==> config.mk <==
export PLATFORM = ihp-sg13g2
export DESIGN_NAME = subneg_prog_loader
export DESIGN_NICKNAME = d
export VERILOG_FILES = /design/src/rtl/subneg_prog_loader.sv
export SDC_FILE = /design/constraint.sdc
export NUM_CORES = 1
export LEC_CHECK = 0
export ABC_AREA = 1
export BUFFER_PORTS_ARGS = -buffer_cell sg13g2_buf_2
export CORE_UTILIZATION = 45
export DETAILED_ROUTE_END_ITERATION = 8
export PLACE_DENSITY = 0.66
export RECOVER_POWER = 100
export SYNTH_ARGS = -nofsm -noshare
export SYNTH_HDL_FRONTEND = slang
export SYNTH_SLANG_ARGS = --single-unit
==> constraint.sdc <==
create_clock -name clk -period 4.32 [get_ports clk]
set_clock_uncertainty 0.2 [all_clocks]
set_input_delay 0.216 -clock clk [delete_from_list [all_inputs] [get_ports clk]]
set_output_delay 0.216 -clock clk [all_outputs]
set_load 0.005 [all_outputs]
==> src/rtl/subneg_prog_loader.sv <==
// subneg_prog_loader
// Receives a framed program image as a byte stream on asynchronous pins and
// writes it into the SUBNEG core's unified memory. The core is held idle
// (core_run=0) until a complete image with a matching checksum is loaded.
//
// Frame: SYNC_BYTE, LEN (1..MEM_WORDS), LEN data bytes, 8-bit sum of data.
//
// Ports:
//   clk, reset     system clock, synchronous active-high reset
//   in_data        byte from pins, stable while in_strobe is high
//   in_strobe      asynchronous byte strobe, rising edge = new byte
//   mem_we         one-cycle write pulse to core memory
//   mem_addr       write address
//   mem_wdata      write data
//   core_run       high = core may fetch/execute
//   load_busy      high while a frame is in progress (LEN/DATA/CSUM)
//   load_err       sticky error flag, cleared by a new sync byte
//   byte_count     data words written in the current frame
//
// Optional feature: define SUBNEG_LOADER_TIMEOUT_EN to abort a frame that
// stalls for TIMEOUT_CYCLES clocks between bytes.
module subneg_prog_loader #(
  parameter int          ADDR_W         = 6,
  parameter int          MEM_WORDS      = 22,
  parameter logic [7:0]  SYNC_BYTE      = 8'hA5,
  parameter int          TIMEOUT_CYCLES = 1024
) (
  input  logic              clk,
  input  logic              reset,
  input  logic [7:0]        in_data,
  input  logic              in_strobe,
  output logic              mem_we,
  output logic [ADDR_W-1:0] mem_addr,
  output logic [7:0]        mem_wdata,
  output logic              core_run,
  output logic              load_busy,
  output logic              load_err,
  output logic [ADDR_W-1:0] byte_count
);

  typedef enum logic [2:0] {
    IDLE = 3'd0,
    LEN  = 3'd1,
    DATA = 3'd2,
    CSUM = 3'd3,
    RUN  = 3'd4,
    ERR  = 3'd5
  } state_t;

  // Running image checksum: plain 8-bit sum, wraps mod 256.
  function automatic logic [7:0] csum_add(input logic [7:0] acc, input logic [7:0] b);
    csum_add = acc + b;
  endfunction

  state_t            state_r;
  logic              strb_meta_r;
  logic              strb_sync_r;
  logic              strb_dly_r;
  logic              byte_ev_s;
  logic              timeout_s;
  logic [7:0]        csum_r;
  logic [ADDR_W-1:0] len_r;
  logic              len_ok_s;

  assign byte_ev_s = strb_sync_r & ~strb_dly_r;
  assign len_ok_s  = (in_data != 8'd0) && (in_data <= 8'(MEM_WORDS));

  // Two-flop synchroniser plus delayed copy for rising-edge detection.
  always_ff @(posedge clk) begin
    if (reset) begin
      strb_meta_r <= 1'b0;
      strb_sync_r <= 1'b0;
      strb_dly_r  <= 1'b0;
    end else begin
      strb_meta_r <= in_strobe;
      strb_sync_r <= strb_meta_r;
      strb_dly_r  <= strb_sync_r;
    end
  end

`ifdef SUBNEG_LOADER_TIMEOUT_EN
  localparam int TO_W = $clog2(TIMEOUT_CYCLES + 1);
  logic [TO_W-1:0] to_cnt_r;
  logic            in_frame_s;

  assign in_frame_s = (state_r == LEN) || (state_r == DATA) || (state_r == CSUM);
  // Fires on the edge where the counter would reach TIMEOUT_CYCLES.
  assign timeout_s  = in_frame_s && !byte_ev_s && (to_cnt_r == TO_W'(TIMEOUT_CYCLES - 1));

  // Inter-byte timer: restarts on every byte, runs only inside a frame.
  always_ff @(posedge clk) begin
    if (reset) begin
      to_cnt_r <= '0;
    end else if (byte_ev_s || !in_frame_s) begin
      to_cnt_r <= '0;
    end else begin
      to_cnt_r <= to_cnt_r + TO_W'(1);
    end
  end
`else
  // No timer: the loader waits indefinitely; the term keeps the parameter referenced.
  assign timeout_s = 1'b0 & (TIMEOUT_CYCLES > 0);
`endif

  // Loader FSM with all outputs registered.
  always_ff @(posedge clk) begin
    if (reset) begin
      state_r    <= IDLE;
      mem_we     <= 1'b0;
      mem_addr   <= '0;
      mem_wdata  <= 8'd0;
      core_run   <= 1'b0;
      load_busy  <= 1'b0;
      load_err   <= 1'b0;
      byte_count <= '0;
      csum_r     <= 8'd0;
      len_r      <= '0;
    end else begin
      mem_we <= 1'b0;
      if (timeout_s) begin
        state_r   <= ERR;
        load_busy <= 1'b0;
        load_err  <= 1'b1;
        core_run  <= 1'b0;
      end else if (byte_ev_s) begin
        case (state_r)
          IDLE, RUN, ERR: begin
            // Sync byte starts (or restarts) a load; anything else is ignored.
            if (in_data == SYNC_BYTE) begin
              state_r   <= LEN;
              load_busy <= 1'b1;
              load_err  <= 1'b0;
              core_run  <= 1'b0;
            end
          end
          LEN: begin
            if (len_ok_s) begin
              len_r      <= ADDR_W'(in_data);
              byte_count <= '0;
              csum_r     <= 8'd0;
              state_r    <= DATA;
            end else begin
              state_r   <= ERR;
              load_busy <= 1'b0;
              load_err  <= 1'b1;
            end
          end
          DATA: begin
            mem_we     <= 1'b1;
            mem_addr   <= byte_count;
            mem_wdata  <= in_data;
            csum_r     <= csum_add(csum_r, in_data);
            byte_count <= byte_count + ADDR_W'(1);
            if (byte_count + ADDR_W'(1) == len_r) begin
              state_r <= CSUM;
            end
          end
          CSUM: begin
            load_busy <= 1'b0;
            if (in_data == csum_r) begin
              state_r  <= RUN;
              core_run <= 1'b1;
            end else begin
              state_r  <= ERR;
              load_err <= 1'b1;
            end
          end
          default: begin
            state_r   <= IDLE;
            load_busy <= 1'b0;
            core_run  <= 1'b0;
          end
        endcase
      end
    end
  end

endmodule
==> ihp-sg13g2_excerpts/config.mk <==
# From ihp-sg13g2/config.mk (excerpt)
# The design's config.mk overrides what is set with ?=.
export DONT_USE_CELLS += \
sg13g2_lgcp_1 \
sg13g2_sighold \
sg13g2_slgcp_1 \
sg13g2_dfrbp_2
export IO_PLACER_V ?= Metal2
export IO_PLACER_H ?= Metal3
export MIN_ROUTING_LAYER    ?= Metal2
export MAX_ROUTING_LAYER    ?= Metal5
==> ihp-sg13g2_excerpts/tech.lef <==
# From ihp-sg13g2/lef/sg13g2_tech.lef (excerpt)
LAYER Metal2
  TYPE ROUTING ;
  DIRECTION VERTICAL ;
  PITCH 0.48 ;
  WIDTH 0.20 ;
END Metal2
LAYER Metal3
  TYPE ROUTING ;
  DIRECTION HORIZONTAL ;
  PITCH 0.42 ;
  WIDTH 0.20 ;
END Metal3
LAYER Metal4
  TYPE ROUTING ;
  DIRECTION VERTICAL ;
  PITCH 0.48 ;
  WIDTH 0.20 ;
END Metal4
LAYER Metal5
  TYPE ROUTING ;
  DIRECTION HORIZONTAL ;
  PITCH 0.42 ;
  WIDTH 0.20 ;
END Metal5
# From ihp-sg13g2/lef/sg13g2_stdcell.lef (excerpt)
SITE CoreSite
  CLASS CORE ;
  SIZE 0.48 BY 3.78 ;
END CoreSite
==> ihp-sg13g2_excerpts/setRC.tcl <==
# From ihp-sg13g2/setRC.tcl (excerpt)
# kohm/um and pF/um, for estimates until the routed wires are extracted.
set_layer_rc -layer Metal2 -resistance 2.53519E-03 -capacitance 1.69121E-04
set_layer_rc -layer Metal3 -resistance 1.54329E-03 -capacitance 1.82832E-04
set_layer_rc -layer Metal4 -resistance 6.31424E-04 -capacitance 1.66454E-04
set_layer_rc -layer Metal5 -resistance 6.84051E-04 -capacitance 8.57431E-05
set_wire_rc -signal -resistance 2.07259E-03 -capacitance 1.73072E-04
set_wire_rc -clock -resistance 2.48603E-03 -capacitance 1.44812E-04
==> ihp-sg13g2_excerpts/cells.lib <==
/* An excerpt, not the whole library; the values are those that the flow read. Cells: for some kinds
   of gate, the type with the most total area after synthesis of the first run. Some cells of the
   worst setup path after synthesis of the first run are included. Some of that path's arcs have
   their delay table, with only the index points near the path's slews and loads. Of an arc's
   conditions, only those that set its delay on the path are kept. Further tables are examples, with
   their first few index points only. Everything else is left out. */
/* ihp-sg13g2/lib/sg13g2_stdcell_typ_1p20V_25C.lib */
library (sg13g2_stdcell_typ_1p20V_25C) {
  delay_model : table_lookup;
  capacitive_load_unit (1,pf);
  leakage_power_unit : "1pW";
  time_unit : "1ns";
  voltage_unit : "1V";
  nom_temperature : 25;
  nom_voltage : 1.2;
  operating_conditions (sg13g2_stdcell_typ_1p20V_25C) {
    process : 1;
    temperature : 25;
    voltage : 1.2;
  }
  power_lut_template (POWER_7x7ds1) {
    variable_1 : input_transition_time;
    variable_2 : total_output_net_capacitance;
  }
  lu_table_template (TIMING_DELAY_7x7ds1) {
    variable_1 : input_net_transition;
    variable_2 : total_output_net_capacitance;
  }
  power_lut_template (passive_POWER_7x1ds1) {
    variable_1 : input_transition_time;
  }
  cell (sg13g2_a21oi_1) {
    area : 9.072;
    cell_leakage_power : 114.477;
    pin (Y) {
      direction : "output";
      function : "!((A1*A2)+B1)";
      max_capacitance : 0.3;
      internal_power () {
        related_pin : "B1";
        rise_power (POWER_7x7ds1) {
          index_1 ("0.0186, 0.0966, 0.174");
          index_2 ("0.001, 0.0234");
          values ( \
            "0.00220478, 0.00264468", \
            "0.00214634, 0.00240001", \
            "0.00229774, 0.00232475" \
          );
        }
      }
    }
    pin (A1) {
      direction : "input";
      capacitance : 0.00301392;
    }
    pin (A2) {
      direction : "input";
      capacitance : 0.00304949;
    }
    pin (B1) {
      direction : "input";
      capacitance : 0.00287829;
    }
  }
  cell (sg13g2_a21oi_2) {
    area : 14.5152;
    pin (Y) {
      direction : "output";
      function : "!((A1*A2)+B1)";
      max_capacitance : 0.6;
      timing () {
        related_pin : "A1";
        timing_sense : negative_unate;
        timing_type : combinational;
        cell_rise (TIMING_DELAY_7x7ds1) {
          index_1 ("0.0186, 0.0966, 0.174");
          index_2 ("0.001, 0.0468");
          values ( \
            "0.0426892, 0.17852", \
            "0.0672979, 0.210893", \
            "0.0802396, 0.238021" \
          );
        }
      }
    }
    pin (A1) {
      direction : "input";
      capacitance : 0.00581304;
    }
    pin (A2) {
      direction : "input";
      capacitance : 0.00608028;
    }
    pin (B1) {
      direction : "input";
      capacitance : 0.00564011;
    }
  }
  cell (sg13g2_dfrbpq_1) {
    area : 48.9888;
    cell_leakage_power : 510.516;
    pin (Q) {
      direction : "output";
      function : "IQ";
      max_capacitance : 0.3;
      timing () {
        related_pin : "CLK";
        timing_sense : non_unate;
        timing_type : rising_edge;
        cell_rise (TIMING_DELAY_7x7ds1) {
          index_1 ("0.0186, 0.0966");
          index_2 ("0.001, 0.0234, 0.039");
          values ( \
            "0.156312, 0.221556, 0.264872", \
            "0.193883, 0.259702, 0.303134" \
          );
        }
      }
    }
    pin (CLK) {
      direction : "input";
      capacitance : 0.00276968;
      internal_power () {
        rise_power (passive_POWER_7x1ds1) {
          index_1 ("0.0186, 0.0966, 0.174");
          values ( \
            "0.0110468, 0.0106605, 0.0106869" \
          );
        }
      }
    }
    pin (D) {
      direction : "input";
      capacitance : 0.00141962;
    }
    pin (RESET_B) {
      direction : "input";
      capacitance : 0.00508666;
    }
    ff (IQ,IQN) {
      clear : "RESET_B'";
      clocked_on : "CLK";
      next_state : "D";
    }
  }
  cell (sg13g2_nand2_1) {
    area : 7.2576;
    cell_leakage_power : 81.2456;
    pin (Y) {
      direction : "output";
      function : "!(A*B)";
      max_capacitance : 0.3;
    }
    pin (A) {
      direction : "input";
      capacitance : 0.00288593;
    }
    pin (B) {
      direction : "input";
      capacitance : 0.00297812;
    }
  }
  cell (sg13g2_nand2_2) {
    area : 10.8864;
    pin (Y) {
      direction : "output";
      function : "!(A*B)";
      max_capacitance : 0.6;
      timing () {
        related_pin : "A";
        timing_sense : negative_unate;
        timing_type : combinational;
        cell_fall (TIMING_DELAY_7x7ds1) {
          index_1 ("0.0186, 0.0966, 0.174, 0.3294");
          index_2 ("0.001, 0.0468, 0.078");
          values ( \
            "0.027759, 0.128487, 0.194985", \
            "0.0486642, 0.169885, 0.237191", \
            "0.0604594, 0.205843, 0.277278", \
            "0.0763355, 0.262417, 0.345925" \
          );
        }
      }
    }
    pin (A) {
      direction : "input";
      capacitance : 0.00559162;
    }
    pin (B) {
      direction : "input";
      capacitance : 0.00571313;
    }
  }
  cell (sg13g2_o21ai_1) {
    area : 9.072;
    cell_leakage_power : 126.64;
    pin (Y) {
      direction : "output";
      function : "!((A1+A2)*B1)";
      max_capacitance : 0.3;
      timing () {
        related_pin : "A2";
        timing_sense : negative_unate;
        timing_type : combinational;
        cell_rise (TIMING_DELAY_7x7ds1) {
          index_1 ("0.0186, 0.0966");
          index_2 ("0.001, 0.0234, 0.039");
          values ( \
            "0.0584838, 0.216364, 0.323736", \
            "0.0878974, 0.251992, 0.359716" \
          );
        }
      }
    }
    pin (A1) {
      direction : "input";
      capacitance : 0.00337155;
    }
    pin (A2) {
      direction : "input";
      capacitance : 0.0033406;
    }
    pin (B1) {
      direction : "input";
      capacitance : 0.00320963;
    }
  }
  cell (sg13g2_xnor2_1) {
    area : 14.5152;
    pin (Y) {
      direction : "output";
      function : "!(A^B)";
      max_capacitance : 0.3;
      timing () {
        related_pin : "B";
        timing_sense : positive_unate;
        timing_type : combinational;
        when : "A";
        cell_rise (TIMING_DELAY_7x7ds1) {
          index_1 ("0.0186, 0.0966, 0.174, 0.3294");
          index_2 ("0.001, 0.0234");
          values ( \
            "0.0680719, 0.134896", \
            "0.100331, 0.168662", \
            "0.121679, 0.190904", \
            "0.151833, 0.223555" \
          );
        }
      }
    }
    pin (A) {
      direction : "input";
      capacitance : 0.00562179;
    }
    pin (B) {
      direction : "input";
      capacitance : 0.00508831;
    }
  }
}
### The excerpt's cells in the synthesized netlist of the first run

Instances and area
* dfrbpq_1: number 44, area of all instances 2155.5 µm²
* a21oi_1: number 38, area of all instances 344.7 µm²
* o21ai_1: number 28, area of all instances 254.0 µm²
* nand2_1: number 27, area of all instances 196.0 µm²
* xnor2_1: number 10, area of all instances 145.2 µm²
* nand2_2: number 6, area of all instances 65.3 µm²
* a21oi_2: number 1, area of all instances 14.5 µm²
* types not in the excerpt (19): number 117, area of all instances 961.4 µm²
* total: number 271, area of all instances 4136.6 µm²

### Worst setup path after synthesis of the first run, arc by arc

OpenSTA, ideal clock, no wires.

* path kind: register -> register
* launch clock arrival: 0.0000 ns

Arc by arc
* dfrbpq_1: arc CLK->Q, edges rise->rise, slew at the input 0.0000 ns, fanout 7, load capacitance 0.0285 pF, cell delay 0.2266 ns, output arrival 0.2266 ns
* nand3_1: arc A->Y, edges rise->fall, slew at the input 0.1235 ns, fanout 3, load capacitance 0.0134 pF, cell delay 0.1607 ns, output arrival 0.3872 ns
* nor2_2: arc B->Y, edges fall->rise, slew at the input 0.1444 ns, fanout 2, load capacitance 0.0080 pF, cell delay 0.0872 ns, output arrival 0.4744 ns
* xnor2_1: arc B->Y, edges rise->rise, slew at the input 0.0721 ns, fanout 2, load capacitance 0.0080 pF, cell delay 0.1115 ns, output arrival 0.5859 ns
* xnor2_1: arc B->Y, edges rise->rise, slew at the input 0.1024 ns, fanout 1, load capacitance 0.0031 pF, cell delay 0.1084 ns, output arrival 0.6943 ns
* nand3_1: arc B->Y, edges rise->fall, slew at the input 0.0695 ns, fanout 1, load capacitance 0.0032 pF, cell delay 0.0838 ns, output arrival 0.7781 ns
* o21ai_1: arc A2->Y, edges fall->rise, slew at the input 0.0613 ns, fanout 1, load capacitance 0.0057 pF, cell delay 0.1083 ns, output arrival 0.8865 ns
* nand2_2: arc A->Y, edges rise->fall, slew at the input 0.0974 ns, fanout 3, load capacitance 0.0111 pF, cell delay 0.0755 ns, output arrival 0.9620 ns
* a21o_1: arc B1->X, edges fall->fall, slew at the input 0.0580 ns, fanout 1, load capacitance 0.0059 pF, cell delay 0.1206 ns, output arrival 1.0826 ns
* a21oi_2: arc A1->Y, edges fall->rise, slew at the input 0.0362 ns, fanout 1, load capacitance 0.0014 pF, cell delay 0.0495 ns, output arrival 1.1320 ns

* data arrival time: 1.1320 ns
* data required time: 3.9957 ns
* setup slack: 2.8636 ns

==> results of run 1 <==
-- worst max path at each step --
stage	endpoint	from	cells after the start
finish	csum_r[0]	in_data[1]	13
global placement	csum_r[0]	state_r[1]	12
floorplan	state_r[0]	byte_count[0]	9
detailed placement	csum_r[0]	state_r[1]	12
CTS	csum_r[0]	state_r[1]	12
global route	csum_r[0]	state_r[1]	12
-- Yosys cell counts --
cell,number,area (um2)
a21o_1,1,12.70
nand4_1,2,21.77
nand2b_1,4,36.29
a221oi_1,1,14.52
inv_2,2,14.52
a22oi_1,5,54.24
xor2_1,6,87.09
xnor2_1,10,145.2
nand2_2,6,65.32
nand3b_1,3,38.10
buf_2,4,36.29
buf_4,1,14.52
nand2_1,27,196.0
dfrbpq_1,44,2156
o21ai_1,28,254.0
buf_1,5,36.29
inv_1,33,179.6
nand3_1,11,99.79
nor2_2,3,32.66
nor2_1,25,181.4
a21oi_2,1,14.52
tiehi,1,7.258
nor4_1,2,21.77
a21oi_1,38,344.7
nor3_1,4,36.29
nor2b_1,4,36.29
-- layer usage --
| layer | wire length (um) | up-vias | share of wire, % |
|---|---|---|---|
| Metal1 | - | 1073 | - |
| Metal2 | 3823 | 799 | 53 |
| Metal3 | 3299 | 20 | 46 |
| Metal4 | 91 | 0 | 1.3 |
| Metal5 | 0 | - | 0 |
-- worst max-delay path: cells and delay by family --
family	cells	cell delay [ps]
buffers and inverters	5	930
AND/OR/NAND/NOR	7	790
AO/OA/AOI/OAI	1	100
-- power groups by stage --
| stage | combinational [uW] | clock (uW) | sequential, uW |
|---|---|---|---|
| after floorplan | 15.5 | 0 | 558 |
| final | 27.3 | 169 | 551 |
| after global placement | 24.9 | 0 | 558 |
| after CTS | 27.3 | 176 | 550 |
| after global routing | 31.4 | 191 | 550 |
| after detailed placement | 25.0 | 0 | 558 |
-- stage by stage --
stage          util, %  instance area (um2)  setup WS (ps)
3_5_place_dp     54.90                 4757           2345
5_1_grt          56.68                 4912           2036
2_1_floorplan        -                 4449           2864
6_report         56.68                 4912           2202
4_1_cts          57.41                 4975           2323
3_3_place_gp     54.90                 4757           2460
-- state kept, by name, summed over array words and instances, names as in the netlist --
signal,count
byte_count,6
core_run,1
csum_r,8
len_r,6
load_busy,1
load_err,1
mem_addr,6
mem_wdata,8
mem_we,1
state_r,3
strb_dly_r,1
strb_meta_r,1
strb_sync_r,1
-- area by class of cell --
class,count,area (um2),area share [%]
tie,44,319.3,6.502
clock inverter,4,21.77,0.4433
timing repair buffer,50,413.7,8.423
inverter,35,192.3,3.916
multi-input combinational,181,1678,34.17
sequential,44,2156,43.89
clock buffer,9,130.6,2.660
-- repair_timing --
item                                   in CTS  in global routing
endpoints found under the hold margin       6                  0
setup endpoints to repair                   0                  0
hold buffers                                4                  0
-- cells by family (layout without fill, tap and decap cells) --
group | count (synthesis) | in the layout
AND/OR/NAND/NOR | 91 | 91
AO/OA/AOI/OAI | 74 | 74
buffers and inverters | 45 | 98
flip-flops | 44 | 44
XOR/XNOR | 16 | 16
other | 1 | 44
==> out/qor.yml, run 1 <==
rr_worst_depth: 12
drc: 0
syn_area_mm2: 0.004137
rsz0062_at_grt: "no"
wire_per_inst_um: 19.66
end_kind: "flip-flop"
drive_gt1_share_pct: 6.540
mostFrequentLayoutCells: "dfrbpq_1 (44), tiehi (44), inv_1 (38), a21oi_1 (38), buf_1 (38)"
synth_simple_gate_area_share_pct: 18.51
p_per_area_mw_per_mm2: 152.2
post_cts_resized: 0
clockRootBuffer: "buf_4"
cap_violations: 0
max_slew_margin_pct: 88.21
worst-r2r-setup-slack_ps: 2250
pwr-share-seq_pct: 73.7
internal-power_uw: 638.6
synth_cell_types: 26
timing.rr.end: "csum_r[0]"
worstMarginPinSlew_ps: 295.7
cp-start-kind: "input port"
clkLatencyLatePin_ps: 230
hold_viol_final: 0
worst-path-max-fanout: 8
fillers: 517
hold_path_end: "mem_wdata[6]"
grtUsagemetal3_pct: 10.13
n_antenna_cell: 0
ir_drop_v: 0.0009396
grt_use_metal4_pct: 0.02737
min_delay_path_depth: 3
clock.fmax_mhz: 472.2
instances_no_fill: 367
fin_crit_ps: 2118
required_ps: 4230
synth_warnings: 1
place.gp.congestion: 0.4698
dr.pass1.iters: 4
hold_path_class: "input port to flip-flop"
htreeDepth: 3
fp.dieW_um: 130.9
timing.final.crit_share_pct: 49.02
finalPower_uw: 747.4
cts_buffers: 9
swShare_pct: 14.52
start_util_pct: 47.74
antenna_found_initial: 0
muxShareOfSynthArea_pct: 0
power.share.clock_pct: 22.7
drv_fanout: 0
path_common_cell: "nor2_1"
p_leak_uw: 0.2459
track_usage_pct: 6.105
slowest_delay_ps: 360
crit_path_top_delay_cell: "dlygate4sd3_1"
synth_comb_area_leader: "simple AND/OR/NAND/NOR gates"
grt_max_degree: 9
crit_chain: "dlygate4sd3_1, buf_1, nor2_1, inv_1, nand3_1, nand3_1, nor2b_1, nand2_1, inv_1, nor2_1, buf_1, a22oi_1, nor2_1"
holdWs_ps: 4.438
dp_hpwl_mm: 5.682
top_usage_layer: "Metal2"
cts_setup_buffers: 0
drt_iter0_drc: 96
via_per_inst: 5.155
grt_overflow_total: 0
cts_tree: "done"
die_h_um: 130.9
use_metal2_pct: 14.84
status: "finished, final reports clean"
synth_xor_xnor_area_share_pct: 5.614
fin_tns_setup_ps: 0
finalSetupViolations: 0
ys_seq_elements: 44
crit_type: "input port to flip-flop"
ys_seq_area_share_pct: 52.11
nNetsFinal: 376
ant_nets: 0
cp.arrival_ps: 2030
cts_buffer_depth: 2
avgSynthCellArea_um2: 15.27
die_area_mm2: 0.01713
grt_pass1_vias: 2000
worst_r2r_startpoint: "state_r[1]"
cts.clk_slew.worst_paths_ps: 40
clock_sink_count: 44
num_vias: 1892
power_switching_uw: 108.6
dp.cells: 350
slew_viol_final: 0
num_rows: 24
tap_cells: 0
hold_start: "in_data[6]"
totalWireLength_mm: 7.214
synth_compound_area_share_pct: 16.79
port_buffers: 34
grt_first_pass_wirelength_mm: 11.75
ioPinCount: 35
fp.coreArea_mm2: 0.008666
comb_power_share_pct: 3.7
areaGrowthSynthToFinish_pct: 18.73
netlist_instances: 271
Power figures use the tool's default switching activity.
==> run 2: changes to the inputs <==
--- a/config.mk
+++ b/config.mk
@@ -9,7 +9,7 @@
 export BUFFER_PORTS_ARGS = -buffer_cell sg13g2_buf_2
 export CORE_UTILIZATION = 45
 export DETAILED_ROUTE_END_ITERATION = 8
-export PLACE_DENSITY = 0.66
+export PLACE_DENSITY = 0.69
 export RECOVER_POWER = 100
 export SYNTH_ARGS = -nofsm -noshare
 export SYNTH_HDL_FRONTEND = slang
==> constraint.sdc (replaced) <==
create_clock -name clk -period 1.8 [get_ports clk]
set_clock_uncertainty 0.2 [all_clocks]
set_input_delay 0.09 -clock clk [delete_from_list [all_inputs] [get_ports clk]]
set_output_delay 0.09 -clock clk [all_outputs]
set_load 0.005 [all_outputs]
==> run 2 against run 1 <==
Compared with the run above:
- worst hold slack improved by 58 ps
- flip-flop and latch count unchanged
- clock power increased by 140%
- critical endpoint is now csum_r[5]
- global-route usage increased by 0.36 points
==> out/qor.yml, run 2 (same netlist as run 1, synthesis figures left out) <==
layout_commonest_cell: "tiehi"
crit_family: "buffers and inverters"
fp.dieW_um: 130.9
fillers: 513
totalWireLength_mm: 7.655
clkLatencyLatePin_ps: 230
areaGrowthSynthToFinish_pct: 22.98
grt_first_pass_wirelength_mm: 12.53
timing.final.crit_share_pct: 93.35
cts.clk_slew.worst_paths_ps: 50
grt_pass1_vias: 2076
via_per_inst: 5.291
cp.arrival_ps: 1590
crit_path_top_delay_cell: "dlygate4sd3_1"
finalSetupViolations: 0
comb_power_share_pct: 4.2
slew_viol_final: 0
start_util_pct: 47.74
dp_hpwl_mm: 5.980
top_usage_layer: "Metal2"
pwr-share-seq_pct: 73.0
max_slew_margin_pct: 90.03
p_per_area_mw_per_mm2: 355.8
drc: 0
fp.coreArea_mm2: 0.008666
dr.pass1.iters: 4
nNetsFinal: 387
ioPinCount: 35
cts_buffers: 9
grt_use_metal4_pct: 0
grt_overflow_total: 0
cts_buffer_depth: 2
clockRootBuffer: "buf_4"
tap_cells: 0
clock_sink_count: 44
rsz0062_at_grt: "no"
drt_iter0_drc: 76
wire_per_inst_um: 20.25
required_ps: 1710
ant_nets: 0
placed_area_mm2: 0.004794
cp-start-kind: "input port"
fin_crit_ps: 1680
use_metal2_pct: 16.62
reg.largest.list: "csum_r (8), mem_wdata (8)"
p_leak_uw: 0.2360
cts_tree: "done"
mostFrequentLayoutCells: "tiehi (44), dfrbpq_1 (43), buf_1 (40)"
drv_fanout: 0
crit_chain: "dlygate4sd3_1, buf_2, inv_1, nand4_1, nand3_1, nor2b_2, nand2_2, inv_2, nor2_2, buf_4, nand2_1, a21oi_1"
ir_drop_v: 0.002923
worst-path-max-fanout: 8
htreeDepth: 3
grtUsagemetal3_pct: 10.09
swShare_pct: 14.86
cp_num_buf_inv: 5
worstMarginPinSlew_ps: 249.9
power_switching_uw: 269.0
fin_area_mm2: 0.005088
end_kind: "flip-flop"
die_h_um: 130.9
die_area_mm2: 0.01713
crit_type: "input port to flip-flop"
port_buffers: 34
clock.fmax_mhz: 595.1
num_vias: 2000
track_usage_pct: 6.469
place.gp.congestion: 0.4838
hold_viol_final: 0
grt_max_degree: 9
cap_violations: 0
drive_gt1_share_pct: 8.466
num_rows: 24
slowest_delay_ps: 360
n_antenna_cell: 0
status: "finished, final reports clean"
hold_path_class: "flip-flop to flip-flop"
internal-power_uw: 1541
power.share.clock_pct: 22.8
antenna_found_initial: 0
fin_tns_setup_ps: 0
run 2: changes by cell type in the layout (fill, tap and decap cells not counted), moves of 2 or more:
cell,change
nor2_1,-2
dlygate4sd3_1,+7
buf_1,+2
nor2_2,+2
run 2: worst paths after layout:
| check | from | end | slack, ps | cells after the start |
|---|---|---|---|---|
| worst max register to register | byte_count[1] | state_r[2] | 120 | 10 |
| worst max-delay path | in_data[0] | csum_r[5] | 120 | 12 |
| worst min register to register | strb_meta_r | strb_sync_r | 60 | 1 |
| worst min-delay path | strb_meta_r | strb_sync_r | 60 | 1 |
run 2: layout make-up:
class	instances	area, um2	share of cell area [%]
tie cells	44	319.3	6.277
repair buffers	61	566.1	11.13
multi-input cells	181	1698	33.38
clock inverters	4	21.77	0.4280
flip-flops and latches	44	2157	42.40
clock buffers	9	130.6	2.568
inverters	35	194.1	3.816
run 2: layer usage:
| layer | vias to the layer above | wire length [um] |
|---|---|---|
| Metal5 | - | 0 |
| Metal1 | 1091 | - |
| Metal4 | 0 | 120 |
| Metal2 | 887 | 4183 |
| Metal3 | 22 | 3352 |
run 2: metrics by stage:
stage                     setup WS [ps]  hold slack [ps]  utilization (%)  instances  total power (uW)
final                             119.7            62.67            58.71        378              1810
after global routing             0.2728            71.89            58.71        378              1866
after CTS                         101.1            62.69            59.15        378              1824
after detailed placement          115.6            44.40            55.32        354              1399
after global placement            205.6            44.37            55.32        354              1399
after floorplan                   343.6           -19.87                -        314              1376
run 2: timing repair:
action                                  in CTS  in global routing
endpoints found under the setup margin       0                 11
endpoints found under the hold margin       30                  0
setup buffers                                0                  0
hold buffers                                11                  0
resized for setup                            0                  3
run 2: worst register-to-register path, stage by stage (launching register included):
cell      delay (ps)
dfrbpq_1         230
nand3_1          180
nor2_2           110
xnor2_1          140
xnor2_1          120
nand3_1          120
o21ai_1          120
nand2_1          130
inv_2             50
o21ai_1           60
a21oi_1           90
run 2: power by group through the flow:
stage	sequential [uW]	clock (uW)	combinational, uW
2_1_floorplan	1340	0	37.1
3_3_place_gp	1340	0	60.2
3_5_place_dp	1340	0	60.5
4_1_cts	1320	428	75.0
5_1_grt	1320	460	86.9
6_report	1320	412	76.9
==> run 3: changes to the inputs <==
--- a/config.mk
+++ b/config.mk
@@ -5,11 +5,11 @@
 export SDC_FILE = /design/constraint.sdc
 export NUM_CORES = 1
 export LEC_CHECK = 0
-export ABC_AREA = 1
 export BUFFER_PORTS_ARGS = -buffer_cell sg13g2_buf_2
 export CORE_UTILIZATION = 45
+export CTS_CLUSTER_DIAMETER = 60
 export DETAILED_ROUTE_END_ITERATION = 8
-export PLACE_DENSITY = 0.69
+export PLACE_DENSITY = 0.68
 export RECOVER_POWER = 100
 export SYNTH_ARGS = -nofsm -noshare
 export SYNTH_HDL_FRONTEND = slang
==> run 3 against run 2 <==
Compared with the run above:
- maximum frequency decreased by 1.8%
- via count rose by 15%
- flip-flop and latch count unchanged
- worst hold slack got worse by 58 ps
- non-clock buffer count is 9 higher
- die area increased by 9.9%
- cell count increased by 7.4%
- sequential power barely moved
- sequential share of layout area decreased by 3.4 points
- utilization decreased by 3.5 points
- final area rose by 8.5%
- clock-buffer cell count stayed put
- critical endpoint unchanged
==> out/qor.yml, run 3 <==
synthTopCellsByCount: "dfrbpq_1 (44), a21oi_1 (38), nand2_1 (35), nor2_1 (19), o21ai_1 (15)"
rsz0062_at_grt: "no"
finalSetupViolations: 0
dp.cells: 384
status: "finished, final reports clean"
drv_fanout: 0
p_leak_uw: 0.2988
avgSynthCellArea_um2: 15.66
hold_path_class: "input port to flip-flop"
routedLengthmetal2_mm: 4.458
yosys.cell_count.top_type: "dfrbpq_1"
ant_nets: 0
reg.largest.list: "csum_r (8), mem_wdata (8)"
worstMarginPinSlew_ps: 403.8
end_kind: "flip-flop"
grt_max_degree: 9
crit_type: "input port to flip-flop"
synth_cell_types: 37
drc: 0
synth_compound_area_share_pct: 15.21
cp-start-kind: "input port"
cts.clk_slew.worst_paths_ps: 50
totalWireLength_mm: 8.422
drt_iter0_drc: 238
cap_violations: 0
syn_area_mm2: 0.004699
ioPinCount: 35
cts_buffers: 9
htreeDepth: 3
p_per_area_mw_per_mm2: 329.3
synth_simple_gate_area_share_pct: 24.90
finalPower_uw: 1818
ys_top_cells_by_area: "dfrbpq_1 (46%), a21oi_1 (7.3%), nand2_1 (5.4%)"
timing.final.crit_share_pct: 95.07
slew_viol_final: 0
grt_pass1_vias: 2427
areaGrowthSynthToFinish_pct: 17.49
num_rows: 26
place.gp.congestion: 0.4758
max_slew_margin_pct: 83.90
num_vias: 2304
synthFlopType: "dfrbpq_1"
grt_first_pass_wirelength_mm: 14.34
muxShareOfSynthArea_pct: 2.355
fp.coreArea_mm2: 0.01000
clockRootBuffer: "buf_4"
track_usage_pct: 6.510
grt_overflow_total: 0
netlist_instances: 300
final_util_pct: 55.21
synth_comb_area_leader: "simple AND/OR/NAND/NOR gates"
cts_tree: "done"
dp_hpwl_mm: 6.705
worst-path-max-fanout: 7
ys_seq_elements: 44
fin_crit_ps: 1711
cts_buffer_depth: 2
die_h_um: 137.2
port_buffers: 34
synth_warnings: 1
hold_viol_final: 0
tap_cells: 0
dr.pass1.iters: 4
metal3_length_mm: 3.624
synth_xor_xnor_area_share_pct: 4.633
n_antenna_cell: 0
yosys.area.top_type: "dfrbpq_1"
clock_sink_count: 44
antenna_found_initial: 0
layout_commonest_cell: "buf_1"
place_ws_ps: 219.0
setup_slack_ps: 88.79
cp.arrival_ps: 1620
mostFrequentLayoutCells: "buf_1 (49), dfrbpq_1 (44), tiehi (44)"
ir_drop_v: 0.002817
top_layer: "Metal4"
wl_metal4_um: 340
clkLatencyLatePin_ps: 230
clock.fmax_mhz: 584.4
via_per_inst: 5.675
wire_per_inst_um: 20.74
die_area_mm2: 0.01882
drive_gt1_share_pct: 6.404
fin_tns_setup_ps: 0
fp.dieW_um: 137.2
required_ps: 1710
fillers: 581
ys_seq_area_share_pct: 45.87
nNetsFinal: 415
instances_no_fill: 406
synth_top_area_share_pct: 45.87
start_util_pct: 46.99
==> run 3: cell type report <==
cell class,count,area [um2],area share (%)
Timing Repair Buffer,70,611.5,11.07
Multi-Input combinational cell,222,2212,40.06
Clock buffer,9,130.6,2.366
Sequential cell,44,2156,39.04
Inverter,13,70.76,1.282
Clock inverter,4,21.77,0.3943
Tie cell,44,319.3,5.784
==> run 3: path summary, 6_finish.rpt <==
check | start | endpoint | slack (ps) | depth (start not counted)
worst max register to register | csum_r[1] | csum_r[5] | 180 | 7
worst min-delay path | in_data[2] | csum_r[2] | 4 | 5
worst max-delay path | in_data[0] | csum_r[5] | 90 | 9
worst min register to register | strb_meta_r | strb_sync_r | 60 | 1
==> run 3: routing by layer <==
metal / track usage, % / vias to the layer above
Metal1: - / 1233
Metal3: 9.938 / 62
Metal2: 16.85 / 1009
Metal4: 0.1469 / 0
Metal5: 0 / -
==> run 3: where the power goes <==
group | internal, uW | switching, uW | total, uW
clock | 191 | 220 | 410
combinational | 32.6 | 50.6 | 83.2
sequential | 1320 | 1.37 | 1320
total | 1550 | 271 | 1820
==> run 3: kinds of logic (layout without fill, tap and decap cells) <==
family | Yosys count | in the layout
xor gates and xnor gates | 15 | 15
muxes | 6 | 6
and+or+nand+nor | 130 | 130
DFF | 44 | 44
buffers and inverters | 33 | 96
other | 1 | 44
AOI/OAI and AO/OA | 71 | 71
==> run 3: what timing repair did <==
| item | in CTS | in global routing |
|---|---|---|
| endpoints found under the setup margin | 0 | 1 |
| resized for setup | 0 | 1 |
| endpoints found under the hold margin | 13 | 0 |
| hold buffers | 9 | 0 |
| setup buffers | 0 | 0 |
==> run 3: per-stage QoR <==
step	area [um2]	hold WS, ps
global route	5521	16.99
finish	5521	4.377
CTS	5570	0.4886
floorplan	5011	-19.87
global placement	5271	45.74
detailed placement	5271	47.11
==> run 3: critical path, stage by stage <==
cell and delay (ps):
dlygate4sd3_1 340, buf_2 120, nand2_2 90, o21ai_1 230, a21oi_1 170, or2_2 180
a221oi_1 220, a21o_1 120, nand3_1 50
